## config.mk

```make
export PLATFORM = asap7
export DESIGN_NAME = key_select_encoder
export DESIGN_NICKNAME = d
export VERILOG_FILES = /design/src/rtl/key_select_pkg.sv /design/src/rtl/key_debounce.sv /design/src/rtl/key_select_encoder.sv
export SDC_FILE = /design/constraint.sdc
export NUM_CORES = 1
export LEC_CHECK = 0
export BUFFER_PORTS_ARGS = -buffer_cell BUFx2_ASAP7_75t_R
export CORE_MARGIN = 1.2
export CORE_UTILIZATION = 43
export CORNER = BC
export DETAILED_ROUTE_END_ITERATION = 10
export GPL_ROUTABILITY_DRIVEN = 0
export PLACE_DENSITY_LB_ADDON = 0.05
export SYNTH_ARGS = -nofsm -noshare
export SYNTH_HDL_FRONTEND = slang
export SYNTH_SLANG_ARGS = --single-unit
```

## constraint.sdc

```tcl
# times in ps, capacitances in fF
create_clock -name clk_48 -period 450 [get_ports clk_48]
set_clock_uncertainty 5 [all_clocks]
set_input_delay 22.5 -clock clk_48 [delete_from_list [all_inputs] [get_ports clk_48]]
set_output_delay 22.5 -clock clk_48 [all_outputs]
set_load 1 [all_outputs]
```

## src/rtl/key_select_pkg.sv

```systemverilog
// Shared types and constants for the pushbutton front end of the select encoder.
package key_select_pkg;

  typedef enum logic [1:0] {
    MODE_FREQ = 2'd0,
    MODE_LP   = 2'd1,
    MODE_HP   = 2'd2
  } mode_t;

  localparam logic [3:0] LP_BASE = 4'd8;
  localparam logic [3:0] HP_BASE = 4'd12;

  localparam logic [2:0] FREQ_DEF = 3'd4;
  localparam logic [1:0] LP_DEF   = 2'd1;
  localparam logic [1:0] HP_DEF   = 2'd3;

  localparam int KEY_NEXT = 0;
  localparam int KEY_PREV = 1;
  localparam int KEY_MODE = 2;
  localparam int KEY_DEF  = 3;

  localparam int NUM_KEYS = 4;

  // Downstream code: the active mode selects which stored index is sent.
  function automatic logic [3:0] encode_buttons(
    input mode_t      m,
    input logic [2:0] freq_idx,
    input logic [1:0] lp_idx,
    input logic [1:0] hp_idx
  );
    logic [3:0] code;
    case (m)
      MODE_LP: code = LP_BASE + {2'b00, lp_idx};
      MODE_HP: code = HP_BASE + {2'b00, hp_idx};
      default: code = {1'b0, freq_idx};
    endcase
    return code;
  endfunction

endpackage

```

## src/rtl/key_debounce.sv

```systemverilog
// One pushbutton channel: 2-flop synchronizer, debounce counter, and a
// single-cycle pulse when the debounced level falls (press).
module key_debounce #(
  parameter int DEBOUNCE_CYCLES = 960,
  parameter int CNT_W           = 16
) (
  input  logic clk_48,
  input  logic reset_n,
  input  logic key_n,
  output logic press_evt
);

  localparam logic [CNT_W-1:0] CNT_LAST = CNT_W'(DEBOUNCE_CYCLES - 1);

  logic             sync1_reg;
  logic             sync2_reg;
  logic             level_reg;
  logic             press_reg;
  logic [CNT_W-1:0] cnt_reg;

  always_ff @(posedge clk_48 or negedge reset_n) begin
    if (!reset_n) begin
      sync1_reg <= 1'b1;
      sync2_reg <= 1'b1;
      level_reg <= 1'b1;
      press_reg <= 1'b0;
      cnt_reg   <= '0;
    end else begin
      sync1_reg <= key_n;
      sync2_reg <= sync1_reg;
      press_reg <= 1'b0;
      if (sync2_reg == level_reg) begin
        cnt_reg <= '0;
      end else if (cnt_reg == CNT_LAST) begin
        // Stable long enough: accept the new level; only a fall is a press.
        level_reg <= sync2_reg;
        cnt_reg   <= '0;
        press_reg <= ~sync2_reg;
      end else begin
        cnt_reg <= cnt_reg + CNT_W'(1);
      end
    end
  end

  assign press_evt = press_reg;

endmodule

```

## src/rtl/key_select_encoder.sv

```systemverilog
// Debounces four board keys and steps mode/index state to drive the held
// 4-bit select code for the downstream encoder.
module key_select_encoder
  import key_select_pkg::*;
#(
  parameter int DEBOUNCE_CYCLES = 960,
  parameter int CNT_W           = 16
) (
  input  logic       clk_48,
  input  logic       reset_n,
  input  logic [3:0] key_n,
  output logic [3:0] buttons,
  output logic [1:0] mode,
  output logic       key_event
);

  logic [NUM_KEYS-1:0] press_evt;

  generate
    for (genvar gi = 0; gi < NUM_KEYS; gi++) begin : g_key
      key_debounce #(
        .DEBOUNCE_CYCLES(DEBOUNCE_CYCLES),
        .CNT_W          (CNT_W)
      ) u_debounce (
        .clk_48   (clk_48),
        .reset_n  (reset_n),
        .key_n    (key_n[gi]),
        .press_evt(press_evt[gi])
      );
    end
  endgenerate

  mode_t      mode_reg,     mode_next;
  logic [2:0] freq_idx_reg, freq_idx_next;
  logic [1:0] lp_idx_reg,   lp_idx_next;
  logic [1:0] hp_idx_reg,   hp_idx_next;
  logic [3:0] buttons_reg;
  logic       event_reg,    event_next;

  // Highest-priority press wins; simultaneous lower presses are dropped.
  // Index wraps fall out of the natural register widths.
  always_comb begin
    mode_next     = mode_reg;
    freq_idx_next = freq_idx_reg;
    lp_idx_next   = lp_idx_reg;
    hp_idx_next   = hp_idx_reg;
    event_next    = 1'b0;
    if (press_evt[KEY_DEF]) begin
      mode_next     = MODE_FREQ;
      freq_idx_next = FREQ_DEF;
      lp_idx_next   = LP_DEF;
      hp_idx_next   = HP_DEF;
      event_next    = 1'b1;
    end else if (press_evt[KEY_MODE]) begin
      case (mode_reg)
        MODE_FREQ: mode_next = MODE_LP;
        MODE_LP:   mode_next = MODE_HP;
        default:   mode_next = MODE_FREQ;
      endcase
      event_next = 1'b1;
    end else if (press_evt[KEY_PREV]) begin
      case (mode_reg)
        MODE_LP: lp_idx_next   = lp_idx_reg - 2'd1;
        MODE_HP: hp_idx_next   = hp_idx_reg - 2'd1;
        default: freq_idx_next = freq_idx_reg - 3'd1;
      endcase
      event_next = 1'b1;
    end else if (press_evt[KEY_NEXT]) begin
      case (mode_reg)
        MODE_LP: lp_idx_next   = lp_idx_reg + 2'd1;
        MODE_HP: hp_idx_next   = hp_idx_reg + 2'd1;
        default: freq_idx_next = freq_idx_reg + 3'd1;
      endcase
      event_next = 1'b1;
    end
  end

  always_ff @(posedge clk_48 or negedge reset_n) begin
    if (!reset_n) begin
      mode_reg     <= MODE_FREQ;
      freq_idx_reg <= FREQ_DEF;
      lp_idx_reg   <= LP_DEF;
      hp_idx_reg   <= HP_DEF;
      buttons_reg  <= {1'b0, FREQ_DEF};
      event_reg    <= 1'b0;
    end else begin
      mode_reg     <= mode_next;
      freq_idx_reg <= freq_idx_next;
      lp_idx_reg   <= lp_idx_next;
      hp_idx_reg   <= hp_idx_next;
      buttons_reg  <= encode_buttons(mode_next, freq_idx_next, lp_idx_next, hp_idx_next);
      event_reg    <= event_next;
    end
  end

  assign buttons   = buttons_reg;
  assign mode      = mode_reg;
  assign key_event = event_reg;

endmodule
```

* Word-level counts from Yosys, hierarchy flattened
Cells that the tools add are included.
** Storage, ports and cells
- Register bits :: 94
- Input bits :: 6
- Output and inout bits :: 7
- Logic and storage cells :: 106
** Cells by class
- Add/sub/neg operators :: 12
- Equal/unequal tests :: 12
- Mux-type cells :: 42
- Bitwise operators :: 8
- Reduce and logical (&&, ||, !) cells :: 6
** Operator list (number)
- two-way mux 16 bit :: 8
- adder 16 x 1 -> 16 bit (second input constant) :: 4
- == test 16 x 10 -> 1 bit (second input constant) :: 4
- two-way mux 2 bit :: 14
- two-way mux 3 bit :: 6
- two-way mux 1 bit :: 12
- inverter 1 bit :: 8
- one-hot mux 4 bit (2 select lines) :: 1
- AND reduction 2 bit :: 4
- adder 2 x 1 -> 2 bit (second input constant) :: 2
- adder 3 x 3 -> 4 bit (first input constant) :: 1
- adder 4 x 2 -> 4 bit (first input constant) :: 1
- == test 1 bit :: 4
- == test 2 x 1 -> 1 bit (second input constant) :: 2
- == test 2 bit (second input constant) :: 2
- one-hot mux 2 bit (2 select lines) :: 1
- subtractor 2 x 1 -> 2 bit (second input constant) :: 2
- adder 3 x 1 -> 3 bit (second input constant) :: 1
- subtractor 3 x 1 -> 3 bit (second input constant) :: 1
- zero test 2 bit :: 1
- OR reduction 2 bit :: 1

* Logic depth before layout (Yosys ltp)
Gate-level depths: netlist of the first run.
- Word-level depth :: 8
- Gate-level depth with buffers :: 8
- Mapped depth without buffers :: 7

* By module
Synthesis of the first run repeated with hierarchy kept, for this count alone.
** Unflattened totals
- Cells, all modules :: 452
- Area total of the unflattened synthesis :: 70.378 um2
** By module, submodules not included
- key_debounce :: times used 4, cells each 92, area an instance 14.522 um2, seq. area each 7.582 um2
- key_select_encoder :: times used 1, cells each 84, area an instance 12.291 um2, seq. area each 5.307 um2

* Worst setup path before layout of the first run
No wires, ideal clock.
- Path type :: register to register
- Start :: register g_key[0].u_debounce.cnt_reg[0]
- End :: register g_key[0].u_debounce.cnt_reg[15]
- Library setup time :: 14.6 ps
- Data arrival time :: 235.0 ps
- Required time :: 430.4 ps
- Slack :: 195.5 ps
- Stages on the path, launching flop included :: 7
- Path buffers :: 0
- Period minus slack after synthesis :: 254.5 ps
- Path through :: DFFASRHQNx1 OR5x1 OR5x1 OR3x1 OR3x1 XOR2x2 AND2x4
** On the way
- Cells in the longest elaborated chain, start to end :: 3
- Elaborated cells on any way between the ends :: 4
- Classes of those cells :: 1 x add/sub; 1 x eq/ne; 2 x mux
** Ends and longest elaborated chain
- start: declaration :: RTL line key_debounce.sv:19 : logic [CNT_W-1:0] cnt_reg;
- start signal: assignment :: RTL line key_debounce.sv:40 : cnt_reg <= cnt_reg + CNT_W'(1);
- adder 16 x 1 -> 16 bit or == test 16 x 10 -> 1 bit (tied branches) :: RTL line key_debounce.sv:40, key_debounce.sv:34
- two-way mux 16 bit * :: RTL line key_debounce.sv:34 : end else if (cnt_reg == CNT_LAST) begin
- two-way mux 16 bit * :: RTL line key_debounce.sv:32 : if (sync2_reg == level_reg) begin
Every way passes the cells marked *; elsewhere a longest branch is shown, timed or not.
A chain may end at the register's enable or synchronous reset.

* Final worst setup path of the first run
Same ends and word-level chain as after synthesis.

==> load_flow_metrics.sql, run 1 <==
INSERT INTO impl_metrics (metric_group, metric, value, unit) VALUES
('status', 'outcome', 'completed', ''),
('yosys', 'netlist_area', '65.1', 'µm²'),
('worst_hold_path', 'worstHoldPathType', 'input pin to async pin', ''),
('die', 'fp.dieW', '14.7', 'µm'),
('yosys', 'synth.cells.most_frequent', '94 x DFFASRHQNx1_ASAP7_75t_R, 62 x AND3x1_ASAP7_75t_R, 61 x NAND2x1_ASAP7_75t_R', ''),
('timing', 'period_needed', '269', 'ps'),
('detailed_routing', 'dr_wl_m4', '46', 'µm'),
('pwr', 'combinationalPowerShare', '7.8', '%'),
('detailed_routing', 'drt_pre_antenna_iters', '4', ''),
('yosys', 'yosys_warnings', '1', ''),
('global_route', 'global_route.usage.total', '6.01', '%'),
('yosys', 'synthXorXnorAreaFrac', '5.17', '%'),
('finish', 'layout-area-overhead-vs-synth', '15.8', '%'),
('yosys', 'synthTopCellsByArea', 'DFFASRHQNx1_ASAP7_75t_R 55%, AND3x1_ASAP7_75t_R 8.3%, NAND2x1_ASAP7_75t_R 8.2%', ''),
('place', 'dpl.hpwl', '697', 'µm'),
('critical_path', 'rr_worst_depth', '6', ''),
('timing', 'final-hold-violation-count', '0', ''),
('detailed_routing', 'routedWlPerCell', '1.58', 'µm'),
('detailed_routing', 'finalWirelength', '1000', 'µm'),
('pwr', 'power.density', '5560', 'nW/µm²'),
('timing', 'final.period_utilization', '59.7', '%'),
('cts', 'cts.path.max_buffers', '2', ''),
('yosys', 'yosysTopAreaCell', 'DFFASRHQNx1_ASAP7_75t_R', ''),
('die', 'placement_rows', '45', ''),
('cts', 'clock_latency', '49', 'ps'),
('pwr', 'pnr_total_power', '0.419', 'mW'),
('pwr', 'power.share.clock', '46.5', '%'),
('cts', 'cts_setup_buffers', '0', ''),
('critical_path', 'worst_ep_arrival_time', '299', 'ps'),
('pwr', 'peakVddDrop', '0.00168', 'V'),
('die', 'floorplan.initialDensity', '43.7', '%'),
('yosys', 'synth_top_area_share', '54.7', '%'),
('detailed_routing', 'detailroute.via_count', '4126', ''),
('die', 'die_height', '14.7', 'µm'),
('yosys', 'synthesized_area_fraction_occupied_by_ao_oa_aoi_and_oai_cells', '3.78', '%'),
('pwr', 'switchingPower', '0.130', 'mW'),
('die', 'floorplan.io_pins', '13', ''),
('detailed_routing', 'route.top_layer_used', 'M5', ''),
('timing', 'worst_slew_pin_slew', '125', 'ps'),
('job', 'cap_violations', '0', ''),
('critical_path', 'cp_data_required_time', '481', 'ps'),
('global_route', 'grt_pass1_wl', '1710', 'µm'),
('die', 'die-area', '216', 'µm²'),
('yosys', 'synth_simple_gate_area_share', '33.1', '%'),
('timing', 'timing.setup.tns', '0', 'ps'),
('yosys', 'ys_types', '25', ''),
('global_route', 'grt_pass1_vias', '3793', ''),
('finish', 'final_layout_size_suffix_gt1_share', '21.2', '%'),
('timing', 'slew_violations', '0', ''),
('finish', 'final_core_utilization', '50.6', '%'),
('pwr', 'cellLeakagePower', '33.2', 'nW'),
('timing', 'rsz0062_at_grt', 'false', ''),
('yosys', 'yosysMostFrequentCell', 'DFFASRHQNx1_ASAP7_75t_R', ''),
('yosys', 'synth_fa_ha_area_share', '0.202', '%'),
('global_route', 'grt_overflow', '0', ''),
('cts', 'clkSinkCount', '94', ''),
('yosys', 'number_of_register_bits_inferred_by_synthesis', '94', ''),
('detailed_routing', 'avgViaCountPerCell', '6.49', ''),
('cts', 'tritoncts', 'done', ''),
('timing', 'maxSlewHeadroom', '60.9', '%'),
('critical_path', 'setup.worst_path.start_class', 'register', ''),
('pwr', 'internal-power', '0.289', 'mW'),
('pwr', 'power_switching_share', '31.1', '%'),
('yosys', 'synthesis.instances', '413', ''),
('yosys', 'postSynth.asyncResetShare', '100', '%'),
('yosys', 'main_combinational_cell_family_by_area_after_synthesis', 'simple AND/OR/NAND/NOR gates', ''),
('cts', 'cts_max_level', '3', ''),
('finish', 'final.fill_count', '819', ''),
('yosys', 'synth-main-ff-cell', 'DFFASRHQNx1_ASAP7_75t_R', ''),
('yosys', 'synth_sequential_area_ratio', '54.7', '%'),
('finish', 'largest_register_ffs', '64', '');
-- cell type report --
cell class	instances	area (µm²)	share of cell area, %
clock buffers	14	1.65	2.19
clock inverters	2	0.160	0.213
tie cells	94	4.11	5.45
well taps	90	2.62	3.48
multi-input cells	281	27.5	36.5
flip-flops and latches	94	35.6	47.3
repair buffers	33	2.43	3.23
inverters	28	1.22	1.62
-- logic make-up (layout without fill, tap and decap cells) --
kind of cell	after synthesis	count (layout)
xor+xnor	21	21
fa+ha+maj	1	1
flops	94	94
compound gates	23	23
buf+inv	37	77
other cells	1	94
simple gates	236	236
-- cells in the final DEF, fill, tap and decap left out, types with 7 or more instances in the layout --
master	synthesis	final
AND3x1_ASAP7_75t_R	62	62
AND5x1_ASAP7_75t_R	11	11
OR5x1_ASAP7_75t_R	7	7
OR2x2_ASAP7_75t_R	24	24
BUFx2_ASAP7_75t_R	9	33
AND2x2_ASAP7_75t_R	15	15
BUFx4_ASAP7_75t_R	0	9
NOR2x1_ASAP7_75t_R	8	8
TIEHIx1_ASAP7_75t_R	1	94
INVx1_ASAP7_75t_R	28	28
NAND2x1_ASAP7_75t_R	61	61
AO21x1_ASAP7_75t_R	7	7
DFFASRHQNx1_ASAP7_75t_R	94	94
XOR2x2_ASAP7_75t_R	16	16
OR3x1_ASAP7_75t_R	30	30
OAI21x1_ASAP7_75t_R	7	7
AND4x1_ASAP7_75t_R	12	12
-- power by group through the flow --
stage / clock network (mW) / logic, mW / registers, mW
floorplan: 0 / 0.0206 / 0.197
global placement: 0 / 0.0290 / 0.197
global route: 0.208 / 0.0352 / 0.191
detailed placement: 0 / 0.0291 / 0.197
finish: 0.195 / 0.0329 / 0.191
CTS: 0.200 / 0.0328 / 0.191
-- per-stage QoR --
stage	std cells	worst slack [ps]	instance area, µm²
2_1_floorplan	506	195	69.2
3_3_place_gp	601	190	72.2
3_5_place_dp	601	186	72.2
4_1_cts	636	182	75.4
5_1_grt	636	176	75.4
6_report	636	181	75.4
-- how the worst max path moves through the flow --
stage	from	end	slack (ps)
floorplan	g_key[0].u_debounce.cnt_reg[0]$_DFF_PN0_	g_key[0].u_debounce.cnt_reg[15]$_DFF_PN0_	195
global placement	g_key[2].u_debounce.cnt_reg[0]$_DFF_PN0_	g_key[2].u_debounce.cnt_reg[15]$_DFF_PN0_	190
detailed placement	g_key[0].u_debounce.cnt_reg[0]$_DFF_PN0_	g_key[0].u_debounce.cnt_reg[15]$_DFF_PN0_	186
CTS	g_key[0].u_debounce.cnt_reg[0]$_DFF_PN0_	g_key[0].u_debounce.cnt_reg[15]$_DFF_PN0_	182
global route	g_key[0].u_debounce.cnt_reg[0]$_DFF_PN0_	g_key[0].u_debounce.cnt_reg[15]$_DFF_PN0_	176
finish	g_key[0].u_debounce.cnt_reg[0]$_DFF_PN0_	g_key[0].u_debounce.cnt_reg[15]$_DFF_PN0_	181
-- worst max-delay path, cell delays in order, from the launching register on --
cell and delay, ps:
DFFASRHQNx1_ASAP7_75t_R 56, OR5x1_ASAP7_75t_R 50, OR5x1_ASAP7_75t_R 45, OR3x1_ASAP7_75t_R 31, OR3x1_ASAP7_75t_R 26, XOR2x2_ASAP7_75t_R 26, AND2x4_ASAP7_75t_R 13
-- what timing repair did --
item,CTS,global route
hold buffers,19,0
endpoints found under the hold margin,32,0
resized for setup,0,0
-- per-layer routing --
| layer | vias up | global-route usage, % |
|---|---|---|
| M1 | 1570 | - |
| M2 | 2418 | 14.3 |
| M4 | 21 | 1.35 |
| M6 | 0 | 0 |
| M5 | 0 | 2.21 |
| M7 | - | 0 |
| M3 | 117 | 11.7 |
No activity file was read; power rests on OpenSTA's default activity.
==> run 2, diff against run 1 <==
==> constraint.sdc (replaced) <==
# times in ps, capacitances in fF
create_clock -name clk_48 -period 260 [get_ports clk_48]
set_clock_uncertainty 5 [all_clocks]
set_input_delay 13 -clock clk_48 [delete_from_list [all_inputs] [get_ports clk_48]]
set_output_delay 13 -clock clk_48 [all_outputs]
set_load 1 [all_outputs]
==> run 2 against run 1 <==
Compared with the run above:
- critical path depth unchanged
- clock power increased by 71%
- critical endpoint is now g_key[2].u_debounce.cnt_reg[15]$_DFF_PN0_
- non-clock buffer count increased by 14
- setup slack got worse by 170 ps
- die area unchanged
- critical path type unchanged
- first-iteration DRC count increased by 27%
- design area increased by 1.7%
- worst hold slack got worse by 7.0 ps
- sequential power increased by 71%
- global-route usage increased by 0.095 points
==> load_flow_metrics.sql, run 2 (synthesized netlist as in run 1, its figures left out) <==
INSERT INTO impl_metrics (metric_group, metric, value, unit) VALUES
('pwr', 'power.density', '9500', 'nW/µm²'),
('finish', 'multiInputGateArea', '27.5', 'µm²'),
('pwr', 'power_switching_share', '31.2', '%'),
('finish', 'antennaDiodeCount', '0', ''),
('pwr', 'cellLeakagePower', '34.9', 'nW'),
('detailed_routing', 'avgViaCountPerCell', '6.40', ''),
('die', 'placeable_core_region', '149', 'µm²'),
('die', 'placement_rows', '45', ''),
('global_route', 'grt_overflow', '0', ''),
('critical_path', 'reg2reg_slack', '14', 'ps'),
('timing', 'rsz0062_at_grt', 'false', ''),
('timing', 'timing.setup.tns', '0', 'ps'),
('finish', 'final_layout_size_suffix_gt1_share', '23.1', '%'),
('cts', 'cts_root_buffer', 'BUFx4_ASAP7_75t_R', ''),
('cts', 'tritoncts.num_buffers', '9', ''),
('die', 'floorplan.initialDensity', '43.7', '%'),
('critical_path', 'path_class', 'register to register', ''),
('cts', 'clkTransAtPathRegs', '21', 'ps'),
('timing', 'fin_worst_hold_slack', '3.52', 'ps'),
('pwr', 'combinationalPowerShare', '9.3', '%'),
('status', 'outcome', 'completed', ''),
('finish', 'final_core_utilization', '51.5', '%'),
('critical_path', 'rr_startpoint', 'g_key[2].u_debounce.cnt_reg[2]$_DFF_PN0_', ''),
('global_route', 'grt_max_degree', '34', ''),
('finish', 'largest_register_ffs', '64', ''),
('worst_hold_path', 'hold_path_end', 'g_key[1].u_debounce.sync1_reg$_DFF_PN1_', ''),
('detailed_routing', 'route.antenna.remaining_nets', '0', ''),
('detailed_routing', 'detailroute.via_count', '4155', ''),
('timing', 'final-hold-violation-count', '0', ''),
('pwr', 'switchingPower', '0.227', 'mW'),
('timing', 'maxSlewHeadroom', '72.8', '%'),
('cts', 'cts_max_level', '3', ''),
('worst_hold_path', 'hold_path_startpoint', 'key_n[1]', ''),
('die', 'die-area', '216', 'µm²'),
('timing', 'final.period_utilization', '94.6', '%'),
('global_route', 'global_route.usage.total', '6.10', '%'),
('global_route', 'grt_pass1_wl', '1730', 'µm'),
('timing', 'period_needed', '246', 'ps'),
('die', 'die_height', '14.7', 'µm'),
('critical_path', 'setup.worst_path.start_class', 'register', ''),
('place', 'port-buffer-count', '12', ''),
('detailed_routing', 'finalWirelength', '1020', 'µm'),
('pwr', 'power.share.clock', '45.7', '%'),
('die', 'fp.dieW', '14.7', 'µm'),
('worst_hold_path', 'hold_depth', '5', ''),
('critical_path', 'rr_worst_depth', '6', ''),
('timing', 'worst_slew_pin_slew', '86.9', 'ps'),
('critical_path', 'worst_ep_arrival_time', '277', 'ps'),
('place', 'placed_cells', '614', ''),
('critical_path', 'maximum_fanout_along_the_worst_path', '4', ''),
('cts', 'clkSinkCount', '94', ''),
('cts', 'tritoncts', 'done', ''),
('finish', 'layout-area-overhead-vs-synth', '17.7', '%'),
('worst_hold_path', 'worstHoldPathType', 'input pin to register', ''),
('detailed_routing', 'route.m3.wl', '502', 'µm'),
('global_route', 'grt_pass1_vias', '3816', ''),
('detailed_routing', 'drc', '0', ''),
('finish', 'design.final.nets', '561', ''),
('timing', 'finalSetupViolations', '0', ''),
('place', 'dpl.hpwl', '722', 'µm'),
('detailed_routing', 'dr_wl_m4', '50', 'µm'),
('timing', 'slew_violations', '0', ''),
('critical_path', 'cp_data_required_time', '291', 'ps'),
('cts', 'cts_setup_buffers', '0', ''),
('pwr', 'peakVddDrop', '0.00271', 'V'),
('cts', 'ctsHoldBuffers', '20', ''),
('cts', 'cts_repair_resizes', '0', ''),
('finish', 'layout_common_cells', '94 x DFFASRHQNx1_ASAP7_75t_R, 94 x TIEHIx1_ASAP7_75t_R, 62 x AND3x1_ASAP7_75t_R', ''),
('detailed_routing', 'm2_wirelength', '445', 'µm'),
('job', 'cap_violations', '0', ''),
('finish', 'final.fill_count', '792', ''),
('finish', 'area.sequential', '35.6', 'µm²'),
('critical_path', 'critical_path.reg2reg.endpoint', 'g_key[2].u_debounce.cnt_reg[15]$_DFF_PN0_', ''),
('detailed_routing', 'routedWlPerCell', '1.57', 'µm'),
('critical_path', 'critPathCaptureType', 'register', ''),
('pwr', 'internal-power', '0.501', 'mW'),
('timing', 'timing.fmax', '4060', 'MHz'),
('cts', 'clock_latency', '49', 'ps'),
('cts', 'cts.path.max_buffers', '2', ''),
('detailed_routing', 'drt_pre_antenna_iters', '3', ''),
('pwr', 'seq_power_share', '45.0', '%'),
('detailed_routing', 'drt-initial-drc-count', '126', ''),
('die', 'floorplan.io_pins', '13', ''),
('finish', 'final_cells', '649', '');
==> run 2: changes by cell type in the layout (fill, tap and decap cells not counted), sizes merged <==
cell | previous run | this run
BUF | 47 | 60
==> run 2: metal layers <==
metal  global-route usage [%]  up-vias  share of wire (%)
M1                          -     1597                  -
M2                       14.6     2423                 44
M3                       11.7      117                 49
M4                       1.45       18                4.9
M5                       2.23        0                2.3
M6                          0        0                  0
M7                          0        -                  0
==> run 2: how the worst max path moves through the flow <==
stage | start | to | slack [ps] | depth (start not counted)
CTS | g_key[2].u_debounce.cnt_reg[2]$_DFF_PN0_ | g_key[2].u_debounce.cnt_reg[15]$_DFF_PN0_ | 15 | 6
global placement | g_key[0].u_debounce.cnt_reg[2]$_DFF_PN0_ | g_key[0].u_debounce.cnt_reg[15]$_DFF_PN0_ | 19 | 6
detailed placement | g_key[0].u_debounce.cnt_reg[2]$_DFF_PN0_ | g_key[0].u_debounce.cnt_reg[15]$_DFF_PN0_ | 18 | 6
finish | g_key[2].u_debounce.cnt_reg[2]$_DFF_PN0_ | g_key[2].u_debounce.cnt_reg[15]$_DFF_PN0_ | 14 | 6
floorplan | g_key[0].u_debounce.cnt_reg[0]$_DFF_PN0_ | g_key[0].u_debounce.cnt_reg[15]$_DFF_PN0_ | 5 | 6
global route | g_key[2].u_debounce.cnt_reg[2]$_DFF_PN0_ | g_key[2].u_debounce.cnt_reg[15]$_DFF_PN0_ | 10 | 6
==> run 2: per-stage QoR <==
stage	power, mW	worst slack [ps]	instance area (µm²)
finish	0.728	14.0	76.6
global route	0.755	10.3	76.6
CTS	0.736	14.8	76.6
detailed placement	0.398	18.0	73.4
global placement	0.398	19.2	73.4
floorplan	0.376	5.50	69.2
==> run 2: cell type report <==
| class | instances | area share (%) |
|---|---|---|
| flip-flops and latches | 94 | 46.5 |
| multi-input cells | 281 | 35.9 |
| tie cells | 94 | 5.36 |
| repair buffers | 47 | 4.91 |
| well taps | 90 | 3.42 |
| clock buffers | 13 | 2.05 |
| inverters | 28 | 1.60 |
| clock inverters | 2 | 0.228 |
==> run 2: power by group through the flow <==
stage          registers, mW  clock network (mW)  logic [mW]
4_1_cts                0.327               0.342      0.0673
5_1_grt                0.328               0.356      0.0717
2_1_floorplan          0.340                   0      0.0356
6_report               0.327               0.333      0.0675
3_5_place_dp           0.338                   0      0.0607
3_3_place_gp           0.337                   0      0.0605
==> run 2: critical path, cell delays in order (launching register included) <==
cell	delay (ps)
DFFASRHQNx1_ASAP7_75t_R	51
OR5x1_ASAP7_75t_R	37
OR5x1_ASAP7_75t_R	42
OR3x1_ASAP7_75t_R	31
OR3x1_ASAP7_75t_R	26
XOR2x2_ASAP7_75t_R	26
AND2x4_ASAP7_75t_R	13
==> run 3, diff against run 2 <==
--- a/config.mk
+++ b/config.mk
@@ -7,7 +7,7 @@
 export LEC_CHECK = 0
 export BUFFER_PORTS_ARGS = -buffer_cell BUFx2_ASAP7_75t_R
 export CORE_MARGIN = 1.2
-export CORE_UTILIZATION = 43
+export CORE_UTILIZATION = 45
 export CORNER = BC
 export DETAILED_ROUTE_END_ITERATION = 10
 export GPL_ROUTABILITY_DRIVEN = 0
==> run 3 against run 2 <==
Compared with the run above:
- setup slack got worse by 0.079 ps
- count of clock-buffer cells in the layout is the same
- non-clock buffer count up 1
- design area is essentially flat
- maximum frequency barely moved
- clock power is 4% higher
- critical path type unchanged
- sequential power barely moved
==> load_flow_metrics.sql, run 3 (synthesized netlist as in run 1, its figures left out) <==
INSERT INTO impl_metrics (metric_group, metric, value, unit) VALUES
('finish', 'layout-area-overhead-vs-synth', '17.8', '%'),
('detailed_routing', 'route.antenna.remaining_nets', '0', ''),
('detailed_routing', 'avgViaCountPerCell', '6.33', ''),
('finish', 'final_layout_size_suffix_gt1_share', '23.2', '%'),
('place', 'dpl.hpwl', '702', 'µm'),
('cts', 'cts_max_level', '3', ''),
('detailed_routing', 'routedWlPerCell', '1.53', 'µm'),
('critical_path', 'critPathCaptureType', 'register', ''),
('finish', 'largest_register_ffs', '64', ''),
('timing', 'maxSlewHeadroom', '79.8', '%'),
('timing', 'final.period_utilization', '94.7', '%'),
('finish', 'antennaDiodeCount', '0', ''),
('critical_path', 'reg2reg_slack', '14', 'ps'),
('detailed_routing', 'finalWirelength', '989', 'µm'),
('timing', 'finalSetupViolations', '0', ''),
('timing', 'fin_worst_hold_slack', '3.79', 'ps'),
('global_route', 'global_route.usage.total', '6.04', '%'),
('place', 'postPlaceCellArea', '73.4', 'µm²'),
('detailed_routing', 'drt_pre_antenna_iters', '3', ''),
('cts', 'tritoncts', 'done', ''),
('die', 'floorplan.initialDensity', '47.0', '%'),
('place', 'detailedPlace.worstSlack', '18.5', 'ps'),
('finish', 'layout_common_cells', '94 x DFFASRHQNx1_ASAP7_75t_R, 94 x TIEHIx1_ASAP7_75t_R, 62 x AND3x1_ASAP7_75t_R', ''),
('critical_path', 'maximum_fanout_along_the_worst_path', '4', ''),
('detailed_routing', 'drt-initial-drc-count', '121', ''),
('worst_hold_path', 'worstHoldPathType', 'input pin to register', ''),
('die', 'placement_rows', '43', ''),
('critical_path', 'path_class', 'register to register', ''),
('global_route', 'grt_overflow', '0', ''),
('critical_path', 'worst_ep_arrival_time', '277', 'ps'),
('cts', 'clock_latency', '49', 'ps'),
('cts', 'clkTransAtPathRegs', '20', 'ps'),
('pwr', 'peakVddDrop', '0.00348', 'V'),
('timing', 'layout_setup_ws', '13.9', 'ps'),
('timing', 'period_needed', '246', 'ps'),
('timing', 'timing.fmax', '4060', 'MHz'),
('detailed_routing', 'detailroute.via_count', '4089', ''),
('die', 'die_height', '14.4', 'µm'),
('global_route', 'grt_max_degree', '32', ''),
('die', 'floorplan.io_pins', '13', ''),
('timing', 'slew_violations', '0', ''),
('finish', 'design.final.nets', '562', ''),
('status', 'outcome', 'completed', ''),
('finish', 'finish.instance_area', '76.7', 'µm²'),
('cts', 'tritoncts.num_buffers', '9', ''),
('timing', 'worst_slew_pin_slew', '64.5', 'ps'),
('detailed_routing', 'drc', '0', ''),
('timing', 'timing.setup.tns', '0', 'ps'),
('global_route', 'grt_pass1_vias', '3804', ''),
('critical_path', 'setup.worst_path.start_class', 'register', ''),
('cts', 'clkSinkCount', '94', ''),
('finish', 'final_core_utilization', '55.4', '%'),
('job', 'cap_violations', '0', ''),
('timing', 'final-hold-violation-count', '0', ''),
('pwr', 'power.density', '9660', 'nW/µm²'),
('die', 'fp.dieW', '14.4', 'µm'),
('pwr', 'cellLeakagePower', '35.1', 'nW'),
('cts', 'cts_root_buffer', 'BUFx4_ASAP7_75t_R', ''),
('die', 'placeable_core_region', '139', 'µm²'),
('timing', 'rsz0062_at_grt', 'false', ''),
('place', 'port-buffer-count', '12', ''),
('cts', 'cts.path.max_buffers', '2', ''),
('critical_path', 'cp_data_required_time', '291', 'ps'),
('cts', 'cts_repair_resizes', '0', ''),
('die', 'die-area', '208', 'µm²'),
('global_route', 'grt_pass1_wl', '1680', 'µm');
## run 3: critical path: stages (launching register included)
cell                     delay, ps
DFFASRHQNx1_ASAP7_75t_R         51
OR5x1_ASAP7_75t_R               38
OR5x1_ASAP7_75t_R               42
OR3x1_ASAP7_75t_R               31
OR3x1_ASAP7_75t_R               27
XOR2x2_ASAP7_75t_R              26
AND2x4_ASAP7_75t_R              13
## run 3: path summary, 6_finish.rpt
path	from	to	cells past startpoint
setup / recovery	g_key[2].u_debounce.cnt_reg[2]$_DFF_PN0_	g_key[2].u_debounce.cnt_reg[15]$_DFF_PN0_	6
hold / removal	key_n[2]	g_key[2].u_debounce.sync1_reg$_DFF_PN1_	5
setup reg to reg	g_key[2].u_debounce.cnt_reg[2]$_DFF_PN0_	g_key[2].u_debounce.cnt_reg[15]$_DFF_PN0_	6
hold reg to reg	g_key[1].u_debounce.sync1_reg$_DFF_PN1_	g_key[1].u_debounce.sync2_reg$_DFF_PN1_	1
max in group asynchronous	reset_n	g_key[3].u_debounce.sync2_reg$_DFF_PN1_	5
min in group asynchronous	reset_n	g_key[1].u_debounce.cnt_reg[11]$_DFF_PN0_	5
## run 3: through the flow
| stage | power, mW | instances |
|---|---|---|
| 6_report | 0.741 | 646 |
| 5_1_grt | 0.766 | 646 |
| 4_1_cts | 0.748 | 646 |
| 3_5_place_dp | 0.399 | 611 |
| 3_3_place_gp | 0.399 | 611 |
| 2_1_floorplan | 0.376 | 506 |
## run 3: timing repair
| item | CTS | global route |
|---|---|---|
| setup buffers | 0 | 0 |
| hold buffers | 20 | 0 |
| hold endpoints to repair | 72 | 0 |
## run 3: power by group
part	total, mW	internal (mW)	switching [mW]
sequential	0.327	0.322	0.00539
clock	0.345	0.169	0.176
combinational	0.0689	0.0271	0.0418
## run 3: layout make-up
cell class              instances  area (µm²)
clock inverters                 2       0.146
clock buffers                  13        1.69
inverters                      28        1.22
repair buffers                 48        3.85
multi-input cells             281        27.5
fillers                       748        61.8
well taps                      86        2.51
flip-flops and latches         94        35.6
tie cells                      94        4.11
## run 3: routing by layer
metal / up-vias / global-route usage (%) / wire length, µm
M7: - / 0 / 0
M6: 0 / 0 / 0
M5: 0 / 2.25 / 22
M4: 18 / 1.43 / 43
M3: 133 / 11.8 / 484
M2: 2339 / 14.2 / 438
M1: 1599 / - / -
